This design was run with a modified .lib file in place of the original IHP SG13G2 PDK's. Gate delays, capacitances and power were changed (see the excerpt below), so these are not the results of the original IHP SG13G2. The PDK's .lef, .gds and wire RC files are unchanged.

**config.mk**
```make
export PLATFORM = ihp-sg13g2
export DESIGN_NAME = multu_hilo
export DESIGN_NICKNAME = d
export VERILOG_FILES = /design/src/rtl/multu_hilo.sv
export SDC_FILE = /design/constraint.sdc
export NUM_CORES = 1
export LEC_CHECK = 0
export BUFFER_PORTS_ARGS = -buffer_cell sg13g2_buf_2
export CORE_MARGIN = 20
export CORE_UTILIZATION = 58
export CTS_CLUSTER_DIAMETER = 100
export DETAILED_ROUTE_END_ITERATION = 7
export GPL_TIMING_DRIVEN = 0
export HOLD_SLACK_MARGIN = 0.03
export LIB_FILES = /design/modified/sg13g2_stdcell_typ_1p20V_25C.lib
export PLACE_DENSITY = 0.9
export SLEW_MARGIN = 20
export SYNTH_ARGS = -nofsm -noshare
export SYNTH_HDL_FRONTEND = slang
export SYNTH_SLANG_ARGS = --single-unit
```
**constraint.sdc**
```tcl
create_clock -name clock -period 3.8 [get_ports clock]
set_clock_uncertainty 0.2 [all_clocks]
set_input_delay 0.57 -clock clock [delete_from_list [all_inputs] [get_ports clock]]
set_output_delay 0.57 -clock clock [all_outputs]
set_load 0.05 [all_outputs]
```
**src/rtl/multu_hilo.sv**
```systemverilog
// multu_hilo -- sequential unsigned multiplier with HI/LO register pair
// for the mMIPS execute stage. It starts when the ALU control code equals
// MULT_CODE. It retires one multiplier bit per cycle, so a multiply takes
// WIDTH cycles. The product is held in HI/LO until the next multiply
// completes.
//
// Ports:
//   clock    system clock, rising edge
//   reset    asynchronous, active-high clear of all state
//   ALUctrl  6-bit ALU control code of the instruction in execute
//   start    instruction in execute is valid
//   a, b     multiplicand (rs) and multiplier (rt)
//   hilo_rd  an mfhi/mflo needs HI/LO this cycle
//   hi, lo   upper / lower product halves
//   busy     multiply in progress
//   done     one-cycle pulse after HI/LO update
//   stall    interlock request (combinational)
module multu_hilo #(
   parameter int         WIDTH     = 32,
   parameter logic [5:0] MULT_CODE = 6'h13
) (
   input  logic             clock,
   input  logic             reset,
   input  logic [5:0]       ALUctrl,
   input  logic             start,
   input  logic [WIDTH-1:0] a,
   input  logic [WIDTH-1:0] b,
   input  logic             hilo_rd,
   output logic [WIDTH-1:0] hi,
   output logic [WIDTH-1:0] lo,
   output logic             busy,
   output logic             done,
   output logic             stall
);

   localparam int CW = (WIDTH > 1) ? $clog2(WIDTH) : 1;

   typedef enum logic {IDLE, RUN} state_t;

   state_t           state;
   logic [WIDTH-1:0] mcand;
   logic [WIDTH-1:0] mplier;
   logic [WIDTH:0]   acc;      // one extra bit keeps the adder carry
   logic [CW-1:0]    count;

   logic             is_mult;
   logic             launch;
   logic [WIDTH:0]   sum;
   logic [WIDTH:0]   acc_nx;
   logic [WIDTH-1:0] mplier_nx;

   assign is_mult = (ALUctrl == MULT_CODE);
   assign launch  = start & is_mult & (state == IDLE);
   assign busy    = (state == RUN);
   assign stall   = busy & (hilo_rd | (start & is_mult));

   // One shift-add step. {acc, mplier} acts as a single 2*WIDTH+1 bit
   // register that shifts right. Product bits leave acc and enter the
   // top of mplier as the consumed multiplier bits leave at the bottom.
   always_comb begin
      sum       = mplier[0] ? (acc + {1'b0, mcand}) : acc;
      acc_nx    = sum >> 1;
      mplier_nx = {sum[0], mplier[WIDTH-1:1]};
   end

   always_ff @(posedge clock or posedge reset) begin
      if (reset) begin
         state  <= IDLE;
         mcand  <= '0;
         mplier <= '0;
         acc    <= '0;
         count  <= '0;
         hi     <= '0;
         lo     <= '0;
         done   <= 1'b0;
      end else begin
         done <= 1'b0;
         case (state)
            IDLE: begin
               if (launch) begin
                  mcand  <= a;
                  mplier <= b;
                  acc    <= '0;
                  count  <= '0;
                  state  <= RUN;
               end
            end
            RUN: begin
               acc    <= acc_nx;
               mplier <= mplier_nx;
               count  <= count + 1'b1;
               // Final iteration: only the completed product reaches HI/LO.
               if (count == CW'(WIDTH - 1)) begin
                  hi    <= acc_nx[WIDTH-1:0];
                  lo    <= mplier_nx;
                  done  <= 1'b1;
                  count <= '0;
                  state <= IDLE;
               end
            end
            default: state <= IDLE;
         endcase
      end
   end

endmodule
```
**ihp-sg13g2_excerpts/config.mk**
```make
# Excerpt of ihp-sg13g2/config.mk
# A value set with ?= is a default, which the design's own settings replace.
export DONT_USE_CELLS += \
sg13g2_lgcp_1 \
sg13g2_sighold \
sg13g2_slgcp_1 \
sg13g2_dfrbp_2
export CORE_MARGIN ?= 17.5
export PLACE_DENSITY ?= 0.65
export MIN_ROUTING_LAYER    ?= Metal2
export MAX_ROUTING_LAYER    ?= Metal5
```
**ihp-sg13g2_excerpts/tech.lef**
```lef
# Excerpt of ihp-sg13g2/lef/sg13g2_tech.lef
LAYER Metal2
  TYPE ROUTING ;
  DIRECTION VERTICAL ;
  PITCH 0.48 ;
  WIDTH 0.20 ;
END Metal2
LAYER Metal3
  TYPE ROUTING ;
  DIRECTION HORIZONTAL ;
  PITCH 0.42 ;
  WIDTH 0.20 ;
END Metal3
LAYER Metal4
  TYPE ROUTING ;
  DIRECTION VERTICAL ;
  PITCH 0.48 ;
  WIDTH 0.20 ;
END Metal4
LAYER Metal5
  TYPE ROUTING ;
  DIRECTION HORIZONTAL ;
  PITCH 0.42 ;
  WIDTH 0.20 ;
END Metal5
# Excerpt of ihp-sg13g2/lef/sg13g2_stdcell.lef
SITE CoreSite
  CLASS CORE ;
  SIZE 0.48 BY 3.78 ;
END CoreSite
```
**ihp-sg13g2_excerpts/setRC.tcl**
```tcl
# Excerpt of ihp-sg13g2/setRC.tcl
# Resistance in kohm and capacitance in pF, per um of wire. Final timing uses extracted values instead.
set_layer_rc -layer Metal2 -resistance 2.53519E-03 -capacitance 1.69121E-04
set_layer_rc -layer Metal3 -resistance 1.54329E-03 -capacitance 1.82832E-04
set_layer_rc -layer Metal4 -resistance 6.31424E-04 -capacitance 1.66454E-04
set_layer_rc -layer Metal5 -resistance 6.84051E-04 -capacitance 8.57431E-05
set_wire_rc -signal -resistance 2.07259E-03 -capacitance 1.73072E-04
set_wire_rc -clock -resistance 2.48603E-03 -capacitance 1.44812E-04
```
**ihp-sg13g2_excerpts/modified/cells.lib**
```liberty
/* Modified .lib (not the original IHP SG13G2 values) */
/* Excerpt of the modified library that the flow read. Cells: for some kinds of gate, the type with
   the most instances after synthesis of the first run. Some cells of the worst setup path after
   layout of the first run are included. Delay tables are given for some arcs of that path, cut to
   the rows and columns near its slews and loads. The other tables are samples, cut to their first
   index points. Everything else is left out. */
/* /design/modified/sg13g2_stdcell_typ_1p20V_25C.lib (modified) */
library (sg13g2_stdcell_typ_1p20V_25C) {
  delay_model : table_lookup;
  capacitive_load_unit (1,pf);
  leakage_power_unit : "1pW";
  time_unit : "1ns";
  voltage_unit : "1V";
  nom_voltage : 1.2;
  power_lut_template (POWER_7x7ds1) {
    variable_1 : input_transition_time;
    variable_2 : total_output_net_capacitance;
  }
  lu_table_template (TIMING_DELAY_7x7ds1) {
    variable_1 : input_net_transition;
    variable_2 : total_output_net_capacitance;
  }
  power_lut_template (passive_POWER_7x1ds1) {
    variable_1 : input_transition_time;
  }
  cell (sg13g2_a21oi_1) {
    area : 9.072;
    cell_leakage_power : 137.372;
    pin (Y) {
      direction : "output";
      function : "!((A1*A2)+B1)";
      max_capacitance : 0.3;
      timing () {
        related_pin : "A1";
        timing_sense : negative_unate;
        timing_type : combinational;
        cell_rise (TIMING_DELAY_7x7ds1) {
          index_1 ("0.0186, 0.0966, 0.174");
          index_2 ("0.001, 0.0234, 0.039");
          values ( \
            "0.0328371, 0.125092, 0.188115", \
            "0.0508535, 0.147813, 0.211133", \
            "0.0607156, 0.166916, 0.231042" \
          );
        }
      }
    }
    pin (A1) {
      direction : "input";
      capacitance : 0.00343587;
    }
    pin (A2) {
      direction : "input";
      capacitance : 0.00347642;
    }
    pin (B1) {
      direction : "input";
      capacitance : 0.00328125;
    }
  }
  cell (sg13g2_and2_1) {
    area : 9.072;
    cell_leakage_power : 96.327;
    pin (X) {
      direction : "output";
      function : "(A*B)";
      max_capacitance : 0.3;
    }
    pin (A) {
      direction : "input";
      capacitance : 0.00333075;
    }
    pin (B) {
      direction : "input";
      capacitance : 0.00332232;
    }
  }
  cell (sg13g2_and4_1) {
    area : 14.5152;
    pin (X) {
      direction : "output";
      function : "(A*B*C*D)";
      max_capacitance : 0.3;
      timing () {
        related_pin : "D";
        timing_sense : positive_unate;
        timing_type : combinational;
        cell_rise (TIMING_DELAY_7x7ds1) {
          index_1 ("0.0966, 0.174");
          index_2 ("0.001, 0.0234");
          values ( \
            "0.110629, 0.16556", \
            "0.124177, 0.179799" \
          );
        }
      }
    }
    pin (A) {
      direction : "input";
      capacitance : 0.0031044;
    }
    pin (B) {
      direction : "input";
      capacitance : 0.00326948;
    }
    pin (C) {
      direction : "input";
      capacitance : 0.00326346;
    }
    pin (D) {
      direction : "input";
      capacitance : 0.00327389;
    }
  }
  cell (sg13g2_buf_1) {
    area : 7.2576;
    cell_leakage_power : 84.9441;
    pin (X) {
      direction : "output";
      function : "A";
      max_capacitance : 0.3;
      timing () {
        related_pin : "A";
        timing_sense : positive_unate;
        timing_type : combinational;
        cell_rise (TIMING_DELAY_7x7ds1) {
          index_1 ("0.0186, 0.0966, 0.174");
          index_2 ("0.001, 0.0234, 0.039, 0.0648");
          values ( \
            "0.0347906, 0.0807205, 0.111224, 0.161573", \
            "0.058082, 0.10446, 0.135012, 0.185283", \
            "0.0726516, 0.119545, 0.15004, 0.200395" \
          );
        }
      }
    }
    pin (A) {
      direction : "input";
      capacitance : 0.00212759;
    }
  }
  cell (sg13g2_buf_2) {
    area : 9.072;
    pin (X) {
      direction : "output";
      function : "A";
      max_capacitance : 0.6;
      timing () {
        related_pin : "A";
        timing_sense : positive_unate;
        timing_type : combinational;
        cell_rise (TIMING_DELAY_7x7ds1) {
          index_1 ("0.0186, 0.0966");
          index_2 ("0.001, 0.0468, 0.078, 0.1296");
          values ( \
            "0.0392478, 0.0883414, 0.118977, 0.169343", \
            "0.0654559, 0.115306, 0.145908, 0.196239" \
          );
        }
      }
    }
    pin (A) {
      direction : "input";
      capacitance : 0.0024621;
    }
  }
  cell (sg13g2_dfrbpq_1) {
    area : 48.9888;
    cell_leakage_power : 474.78;
    pin (Q) {
      direction : "output";
      function : "IQ";
      max_capacitance : 0.3;
      timing () {
        related_pin : "CLK";
        timing_sense : non_unate;
        timing_type : rising_edge;
        cell_rise (TIMING_DELAY_7x7ds1) {
          index_1 ("0.0186, 0.0966, 0.174");
          index_2 ("0.001, 0.0234, 0.039");
          values ( \
            "0.0984766, 0.13958, 0.166869", \
            "0.122146, 0.163612, 0.190974", \
            "0.138318, 0.179707, 0.207063" \
          );
        }
      }
    }
    pin (CLK) {
      direction : "input";
      capacitance : 0.00276968;
      internal_power () {
        rise_power (passive_POWER_7x1ds1) {
          index_1 ("0.0186, 0.0966, 0.174");
          values ( \
            "0.0218727, 0.0211078, 0.0211601" \
          );
        }
      }
    }
    pin (D) {
      direction : "input";
      capacitance : 0.00141962;
    }
    pin (RESET_B) {
      direction : "input";
      capacitance : 0.00508666;
    }
    ff (IQ,IQN) {
      clear : "RESET_B'";
      clocked_on : "CLK";
      next_state : "D";
    }
  }
  cell (sg13g2_inv_1) {
    area : 5.4432;
    cell_leakage_power : 50.4026;
    pin (Y) {
      direction : "output";
      function : "!(A)";
      max_capacitance : 0.3;
      timing () {
        related_pin : "A";
        timing_sense : negative_unate;
        timing_type : combinational;
        cell_rise (TIMING_DELAY_7x7ds1) {
          index_1 ("0.0186, 0.0966, 0.174");
          index_2 ("0.001, 0.0234, 0.039");
          values ( \
            "0.0199478, 0.08235, 0.124293", \
            "0.0386384, 0.123558, 0.167172", \
            "0.0479755, 0.156199, 0.2049" \
          );
        }
        cell_fall (TIMING_DELAY_7x7ds1) {
          index_1 ("0.0186, 0.0966, 0.174");
          index_2 ("0.001, 0.0234");
          values ( \
            "0.0192873, 0.0699838", \
            "0.0384937, 0.114314", \
            "0.0488946, 0.147338" \
          );
        }
      }
    }
    pin (A) {
      direction : "input";
      capacitance : 0.00361299;
    }
  }
  cell (sg13g2_mux2_1) {
    area : 18.144;
    cell_leakage_power : 374.435;
    pin (X) {
      direction : "output";
      function : "(!S*A0)+(S*A1)";
      max_capacitance : 0.3;
      timing () {
        related_pin : "A0";
        timing_sense : positive_unate;
        timing_type : combinational;
        cell_rise (TIMING_DELAY_7x7ds1) {
          index_1 ("0.0186, 0.0966");
          index_2 ("0.001, 0.0234, 0.039");
          values ( \
            "0.0785401, 0.148746, 0.192875", \
            "0.113845, 0.184382, 0.228606" \
          );
        }
      }
      internal_power () {
        related_pin : "S";
        rise_power (POWER_7x7ds1) {
          index_1 ("0.0186, 0.0966, 0.174");
          index_2 ("0.001, 0.0234, 0.039");
          values ( \
            "0.00934907, 0.00974109, 0.00976942", \
            "0.00925499, 0.00962713, 0.00968728", \
            "0.00922286, 0.00952207, 0.00958552" \
          );
        }
      }
    }
    pin (A0) {
      direction : "input";
      capacitance : 0.00286397;
    }
    pin (A1) {
      direction : "input";
      capacitance : 0.00297115;
    }
    pin (S) {
      direction : "input";
      capacitance : 0.00520182;
    }
  }
  cell (sg13g2_nand2_1) {
    area : 7.2576;
    cell_leakage_power : 73.121;
    pin (Y) {
      direction : "output";
      function : "!(A*B)";
      max_capacitance : 0.3;
      timing () {
        related_pin : "A";
        timing_sense : negative_unate;
        timing_type : combinational;
        cell_rise (TIMING_DELAY_7x7ds1) {
          index_1 ("0.0186, 0.0966");
          index_2 ("0.001, 0.0234, 0.039");
          values ( \
            "0.0165841, 0.063408, 0.0949701", \
            "0.0319051, 0.0945445, 0.127232" \
          );
        }
      }
    }
    pin (A) {
      direction : "input";
      capacitance : 0.00352083;
    }
    pin (B) {
      direction : "input";
      capacitance : 0.00363331;
    }
  }
  cell (sg13g2_nor2_1) {
    area : 7.2576;
    cell_leakage_power : 73.8019;
    pin (Y) {
      direction : "output";
      function : "!(A+B)";
      max_capacitance : 0.3;
    }
    pin (A) {
      direction : "input";
      capacitance : 0.0031319;
    }
    pin (B) {
      direction : "input";
      capacitance : 0.00300663;
    }
  }
  cell (sg13g2_nor4_1) {
    area : 10.8864;
    pin (Y) {
      direction : "output";
      function : "!(A+B+C+D)";
      max_capacitance : 0.3;
      timing () {
        related_pin : "C";
        timing_sense : negative_unate;
        timing_type : combinational;
        cell_rise (TIMING_DELAY_7x7ds1) {
          index_1 ("0.0186, 0.0966, 0.174");
          index_2 ("0.001, 0.0234, 0.039");
          values ( \
            "0.0576025, 0.215083, 0.323237", \
            "0.0717239, 0.230328, 0.338857", \
            "0.0817427, 0.244772, 0.353385" \
          );
        }
      }
    }
    pin (A) {
      direction : "input";
      capacitance : 0.00307635;
    }
    pin (B) {
      direction : "input";
      capacitance : 0.00309309;
    }
    pin (C) {
      direction : "input";
      capacitance : 0.0030615;
    }
    pin (D) {
      direction : "input";
      capacitance : 0.00291757;
    }
  }
  cell (sg13g2_o21ai_1) {
    area : 9.072;
    cell_leakage_power : 150.702;
    pin (Y) {
      direction : "output";
      function : "!((A1+A2)*B1)";
      max_capacitance : 0.3;
      timing () {
        related_pin : "A2";
        timing_sense : negative_unate;
        timing_type : combinational;
        cell_fall (TIMING_DELAY_7x7ds1) {
          index_1 ("0.0186, 0.0966, 0.174, 0.3294");
          index_2 ("0.001, 0.0234, 0.039");
          values ( \
            "0.0365698, 0.124316, 0.18401", \
            "0.058186, 0.156929, 0.217394", \
            "0.0700023, 0.183816, 0.247147", \
            "0.0839807, 0.227114, 0.298071" \
          );
        }
      }
      internal_power () {
        related_pin : "B1";
        rise_power (POWER_7x7ds1) {
          index_1 ("0.0186, 0.0966");
          index_2 ("0.001, 0.0234");
          values ( \
            "0.00182971, 0.00238457", \
            "0.00166401, 0.00212956" \
          );
        }
      }
    }
    pin (A1) {
      direction : "input";
      capacitance : 0.00441673;
    }
    pin (A2) {
      direction : "input";
      capacitance : 0.00437619;
    }
    pin (B1) {
      direction : "input";
      capacitance : 0.00420462;
    }
  }
  cell (sg13g2_or2_1) {
    area : 9.072;
    cell_leakage_power : 109.15;
    pin (X) {
      direction : "output";
      function : "(A+B)";
      max_capacitance : 0.3;
      timing () {
        related_pin : "A";
        timing_sense : positive_unate;
        timing_type : combinational;
        cell_rise (TIMING_DELAY_7x7ds1) {
          index_1 ("0.0186, 0.0966");
          index_2 ("0.001, 0.0234, 0.039");
          values ( \
            "0.0332564, 0.0721812, 0.0978067", \
            "0.0551829, 0.0944165, 0.120073" \
          );
        }
      }
    }
    pin (A) {
      direction : "input";
      capacitance : 0.00348094;
    }
    pin (B) {
      direction : "input";
      capacitance : 0.00323894;
    }
  }
  cell (sg13g2_xnor2_1) {
    area : 14.5152;
    cell_leakage_power : 206.453;
    pin (Y) {
      direction : "output";
      function : "!(A^B)";
      max_capacitance : 0.3;
      timing () {
        related_pin : "A";
        timing_sense : non_unate;
        timing_type : combinational;
        cell_rise (TIMING_DELAY_7x7ds1) {
          index_1 ("0.0186, 0.0966, 0.174");
          index_2 ("0.001, 0.0234, 0.039");
          values ( \
            "0.0543961, 0.186415, 0.276347", \
            "0.0819378, 0.218583, 0.308879", \
            "0.0990472, 0.246367, 0.337443" \
          );
        }
      }
    }
    pin (A) {
      direction : "input";
      capacitance : 0.00579044;
    }
    pin (B) {
      direction : "input";
      capacitance : 0.00524096;
    }
  }
}
```
# results with the modified .lib
; ---- The excerpt's cells in the synthesized netlist of the first run
[synth_cells_by_type]
columns = cell, count, total_area_um2
row1 = dfrbpq_1, 167, 8181.1
row2 = o21ai_1, 122, 1106.8
row3 = nand2_1, 122, 885.4
row4 = buf_1, 101, 733.0
row5 = mux2_1, 69, 1251.9
row6 = a21oi_1, 62, 562.5
row7 = nor2_1, 59, 428.2
row8 = xnor2_1, 48, 696.7
row9 = and2_1, 41, 372.0
row10 = inv_1, 31, 168.7
row11 = or2_1, 13, 117.9
row12 = nor4_1, 8, 87.1
row13 = buf_2, 5, 45.4
row14 = and4_1, 2, 29.0
row15 = types not in the excerpt (17), 176, 1973.5
row16 = total, 1026, 16639.3

; ---- Cell delays on the worst setup path of the routed design of the first run
; With extracted wires. A load is pins plus wire; the timer also models wire resistance, so a delay can differ from the table's value at that load.
[layout_launch]
kind = input -> output
input_arrival_ns = 0.5700
[layout_arcs]
columns = cell, pins, edges, input_wire_delay_ns, input_transition_ns, fanout, output_load_pF, arc_delay_ns
row1 = buf_2, A -> X, rise -> rise, 0.0001, 0.0001, 1, 0.0123, 0.0451
row2 = inv_1, A -> Y, rise -> fall, 0.0003, 0.0245, 1, 0.0100, 0.0418
row3 = nor4_1, C -> Y, fall -> rise, 0.0002, 0.0357, 2, 0.0088, 0.1158
row4 = and4_1, D -> X, rise -> rise, 0.0001, 0.1184, 1, 0.0030, 0.1195
row5 = buf_1, A -> X, rise -> rise, 0.0000, 0.0257, 3, 0.0147, 0.0648
row6 = buf_1, A -> X, rise -> rise, 0.0002, 0.0473, 3, 0.0292, 0.1003
row7 = buf_1, A -> X, rise -> rise, 0.0005, 0.0874, 8, 0.0594, 0.1712
row8 = buf_1, A -> X, rise -> rise, 0.0011, 0.1722, 3, 0.0164, 0.1044
row9 = buf_1, A -> X, rise -> rise, 0.0002, 0.0539, 8, 0.0545, 0.1518
row10 = o21ai_1, A2 -> Y, rise -> fall, 0.0005, 0.1582, 1, 0.0046, 0.0854
row11 = inv_1, A -> Y, fall -> rise, 0.0000, 0.0645, 1, 0.0037, 0.0399
row12 = buf_2, A -> X, rise -> rise, 0.0000, 0.0307, 1, 0.0525, 0.0977
[layout_path_end]
arrival_time_ns = 1.7113
required_time_ns = 3.0300
slack_ns = 1.3187

# results with the modified .lib
==> results of run 1 <==
[power by group]
group          internal (mW)  total [mW]  switching (mW)
combinational          0.907        2.03            1.12
sequential              5.79        5.93           0.137
clock                   1.56        2.16           0.602
[critical path: stages]
cell	delay, ns
buf_2	0.05
inv_1	0.04
nor4_1	0.12
and4_1	0.12
buf_1	0.06
buf_1	0.10
buf_1	0.17
buf_1	0.10
buf_1	0.15
o21ai_1	0.09
inv_1	0.04
buf_2	0.10
[what timing repair did]
item	4_1_cts	5_1_grt
setup buffers	0	0
setup endpoints to repair	0	0
hold buffers	56	0
gates resized for setup	0	0
hold endpoints to repair	56	0
[area by class of cell]
type	instances	area (µm²)	share of cell area, %
Sequential cell	167	8180	39.0
Inverter	31	169	0.805
Buffer	107	802	3.83
Multi-Input combinational cell	721	7490	35.7
Timing Repair Buffer	274	2750	13.1
Clock buffer	56	1570	7.48
[per-layer routing]
metal / vias up / part of all wire (%)
Metal5: - / 0.061
Metal4: 10 / 9.0
Metal3: 581 / 41
Metal2: 4291 / 50
Metal1: 4288 / -
[sequential cells by signal, summed over array words and instances (netlist names)]
signal  flops
count       5
lo         32
mcand      32
done        1
mplier     32
acc        32
hi         32
busy        1
[synthesized netlist by cell type, types with 2 or more instances]
cell	count
or3_1	5
nand2b_1	6
a21oi_1	62
o21ai_1	122
mux2_1	69
or2_1	13
dfrbpq_1	167
buf_1	101
nand3b_1	6
buf_2	5
nor3_1	26
xor2_1	20
a221oi_1	12
a22oi_1	16
nand3_1	40
nand2_1	122
and4_1	2
nor2b_1	6
and2_1	41
nor2_1	59
a21oi_2	2
xnor2_1	48
inv_1	31
a21o_1	16
nand4_1	16
nor4_1	8
[stage by stage]
| stage | total power [mW] | hold slack [ns] | std cells |
|---|---|---|---|
| after floorplan | 7.27 | -0.0162 | 1026 |
| after global placement | 7.62 | -0.0161 | 1166 |
| after detailed placement | 7.68 | -0.0130 | 1244 |
| after CTS | 10.0 | 0.0306 | 1356 |
| after global routing | 10.4 | 0.0387 | 1356 |
| final | 10.1 | 0.0230 | 1356 |
[path summary, 6_finish.rpt]
kind                       slack [ns]        from  cells after the start    endpoint
setup / recovery                 1.32  ALUctrl[4]                     12       stall
hold / removal                   0.02  mplier[12]                      2  mplier[11]
setup reg to reg                 1.81     acc[14]                     14      hi[25]
hold reg to reg                  0.02  mplier[12]                      2  mplier[11]
max in group asynchronous        2.41       reset                      6      hi[25]
min in group asynchronous        0.42       reset                      3      hi[16]
[cells by family (layout without fill, tap and decap cells)]
group,Yosys count,count (layout),synth area share [%]
AND/OR/NAND/NOR,354,354,18.0
AO/OA/AOI/OAI,230,230,13.5
flip-flops,167,167,49.2
buffers and inverters,138,468,5.83
multiplexers,69,69,7.52
XOR/XNOR,68,68,5.93
==> flow_metrics.tcl, run 1 <==
set metrics [dict create \
    grt_pass1_wl_mm 65.7 \
    gr-usage-all-layers_pct 12.9 \
    rsz0062_at_grt "false" \
    design.portCount 141 \
    n_fill_cell 1087 \
    dieWidth_um 209 \
    max_cap_violations 0 \
    firstDrtPassIters 5 \
    violations "fanout limit" \
    synth-seq-area-share_pct 49.2 \
    wl_per_cell_um 31.6 \
    final_cell_mix "buf_1, dfrbpq_1, buf_2" \
    ys.flop_type "dfrbpq_1" \
    powerDensity_nw_per_um2 483 \
    start_util_pct 59.2 \
    yosys-top-cells-area "dfrbpq_1, mux2_1, o21ai_1, nand2_1, buf_1" \
    synth_cells 1026 \
    place_congestion 0.526 \
    area_growth_pct 26.0 \
    fin_nets 1425 \
    numCtsBuffers 49 \
    finalCritPeriodShare_pct 65.3 \
    insertion_delay_ns 0.24 \
    vias 9170 \
    grt_busiest_layer "Metal2" \
    grt_max_degree 17 \
    cp.arrival_ns 1.71 \
    vdd_drop_max_mv 6.53 \
    max_freq_mhz 403 \
    overflow 0 \
    crit_path_max_fanout 8 \
    drv_fanout 1 \
    drc 0 \
    route.metal3.wl_mm 17.7 \
    metal2_usage_pct 33.0 \
    antenna_found_initial 0 \
    wl_metal2_mm 21.2 \
    ys_types 31 \
    drt_iter0_markers 618 \
    pre_cts_ws_ns 1.39 \
    post-route-util_pct 74.6 \
    dieArea_um2 43800 \
    crit_path_end_kind "output pin" \
    relSlewSlack_pct 85.5 \
    drtAntennaViolNets 0 \
    drive_above_1_share_pct 15.2 \
    tap_cells 0 \
    syn_nets 1100 \
    p_leak_nw 645 \
    fin_crit_ns 2.48 \
    tightest_slew_ns 0.365 \
    synth.largest_area_cell "dfrbpq_1" \
    hp-class "flop to flop" \
    setup_viol 0 \
    status "complete, but fails checks" \
    hpwl_mm 29.3 \
    vias_per_cell 6.76 \
    antenna_cells 0 \
    wirelength_mm 42.8 \
    cts_tree "built" \
    grt_pass1_vias 8953 \
    design_area_um2 21000 \
    rows 44 \
    crit_type "input port to output pin" \
    die_y_um 209 \
    routed-wl-metal4_mm 3.85 \
    synth.top_cell.area_share_pct 49.2 \
    drv_slew 0 \
    yosys_warnings 1 \
    cts.clk_slew.worst_paths_ns 0.02 \
    setup_ws_ns 1.32 \
    cts_sinks 167 \
    ys_ff_latch 167 \
    worstPathRequired_ns 3.03 \
    cts_root_buf "buf_8" \
    fin_tns_setup_ns 0 \
    startpoint_type "input port" \
    htree_num_levels 5 \
    final_common_cell "buf_1" \
    metal4_usage_pct 1.68 \
    netlist_area_um2 16600 \
    metal3_usage_pct 18.8 \
    avgSynthCellArea_um2 16.2 \
    portBuffers 140 \
    clk_path_buf_depth 3 \
    hold_viol 0 \
    placed_cell_area_um2 18500 \
    core_area_um2 28100 \
]
Note: power is estimated with default switching activity, not from simulation.
==> run 2, diff against run 1 <==
Settings changed: CORE_UTILIZATION 58 to 52, PLACE_DENSITY 0.9 to 0.86.
Clock period 3.8 ns to 2.24 ns, I/O delays scaled along.
# results with the modified .lib
==> run 2 against run 1 <==
Net effect: the run still ends with fanout limit unresolved; worst hold slack better by 0.0059 ns; combinational power rose by 69%; sequential power rose by 70%; routed wire length down 3.2%; cell area grew 1.8%; clock power grew 68%; cell count up 1.7%; first-iteration DRC count is 9.7% lower; register-to-register slack worse by 1.6 ns; die area is 9.3% higher; sequential share of layout area down 0.69 points.
==> flow_metrics.tcl, run 2 (synthesized netlist as in run 1, its figures left out) <==
set metrics [dict create \
    status "complete, but fails checks" \
    violations "fanout limit" \
    startpoint_type "input port" \
    crit_path_end_kind "output pin" \
    vias_per_cell 6.45 \
    design.portCount 141 \
    overflow 0 \
    placed_cell_area_um2 18500 \
    worstPathRequired_ns 1.70 \
    fin_tns_setup_ns 0 \
    crit_type "input port to output pin" \
    max_cap_violations 0 \
    firstDrtPassIters 5 \
    dieArea_um2 47900 \
    insertion_delay_ns 0.24 \
    stdcell_count 1379 \
    cts_setup_buffers 0 \
    finalCritPeriodShare_pct 90.4 \
    cp.arrival_ns 1.49 \
    worstHoldStart "lo[21]" \
    design_area_um2 21300 \
    antenna_found_initial 0 \
    whs_ns 0.0289 \
    area_growth_pct 28.2 \
    core_area_um2 31000 \
    wl_per_cell_um 30.0 \
    critical_path.startpoint "ALUctrl[4]" \
    grt_max_degree 17 \
    hold_viol 0 \
    setup_viol 0 \
    pre_cts_ws_ns 0.248 \
    post-route-util_pct 68.7 \
    endpoint "stall" \
    relSlewSlack_pct 85.6 \
    r2r_end "hi[25]" \
    reg2reg_from "acc[14]" \
    setup_ws_ns 0.216 \
    hp-class "flop to flop" \
    drtAntennaViolNets 0 \
    cts.clk_slew.worst_paths_ns 0.02 \
    max_freq_mhz 494 \
    wirelength_mm 41.4 \
    antenna_cells 0 \
    rsz0062_at_grt "false" \
    drv_slew 0 \
    htree_num_levels 5 \
    vias 8890 \
    die_y_um 219 \
    portBuffers 140 \
    reg2reg_depth 14 \
    cts_root_buf "buf_8" \
    powerDensity_nw_per_um2 803 \
    drt_iter0_markers 558 \
    cts_sinks 167 \
    final_cell_mix "buf_1, dfrbpq_1, buf_2" \
    r2r_setup_slack_ns 0.23 \
    crit_path_max_fanout 8 \
    tightest_slew_ns 0.361 \
    grt_pass1_wl_mm 62.8 \
    rows 46 \
    drc 0 \
    fin_crit_ns 2.02 \
    tap_cells 0 \
    start_util_pct 53.6 \
    fin_nets 1448 \
    place_congestion 0.517 \
    drv_fanout 1 \
    vdd_drop_max_mv 20.1 \
    hpwl_mm 30.0 \
    drive_above_1_share_pct 15.0 \
    dieWidth_um 219 \
    clk_path_buf_depth 3 \
    total_power_mw 17.1 \
    gr-usage-all-layers_pct 11.4 \
    placedCellCount 1244 \
    final_common_cell "buf_1" \
    cts_tree "built" \
    grt_pass1_vias 8726 \
    numCtsBuffers 49 \
    p_leak_nw 811 \
]
[run 2: cell count changes in the layout (fill, tap and decap cells not counted)]
cell	before	now
inv_2	0	1
inv_1	31	30
dlygate4sd3_1	56	79
[run 2: final cells by class]
type | instances | area (µm²)
fillers | 1364 | 9710
flip-flops and latches | 167 | 8180
multi-input cells | 721 | 7490
repair buffers | 297 | 3130
clock buffers | 56 | 1570
plain buffers | 107 | 802
inverters | 31 | 171
[run 2: report_power, final]
group | internal [mW] | switching (mW)
sequential | 9.83 | 0.227
clock | 2.65 | 0.986
combinational | 1.57 | 1.87
total | 14.0 | 3.08
[run 2: per-layer routing]
metal,share of wire [%],global-route usage (%),vias to the layer above,wire (µm)
Metal1,-,-,4334,-
Metal2,51,29.0,4125,21000
Metal3,42,17.0,420,17300
Metal4,7.3,0.958,11,3040
Metal5,0.13,0,-,52
[run 2: timing repair]
action / 4_1_cts / 5_1_grt
endpoints found under the hold margin: 71 / 10
hold buffers: 69 / 10
resized for setup: 0 / 0
[run 2: worst min-delay path by stage]
stage,end,slack (ns),cells past startpoint
global placement,hi[10],-0.02,2
detailed placement,hi[10],-0.01,2
finish,lo[21],0.03,1
CTS,acc[24],0.03,2
floorplan,mplier[30],-0.02,2
global route,mcand[6],0.03,2
[run 2: critical path, cell delays in order]
cell     delay, ns
buf_2         0.04
inv_1         0.03
nor4_1        0.13
and4_1        0.12
buf_1         0.07
buf_1         0.11
buf_1         0.17
buf_1         0.11
buf_1         0.15
o21ai_1       0.09
inv_1         0.04
buf_2         0.10
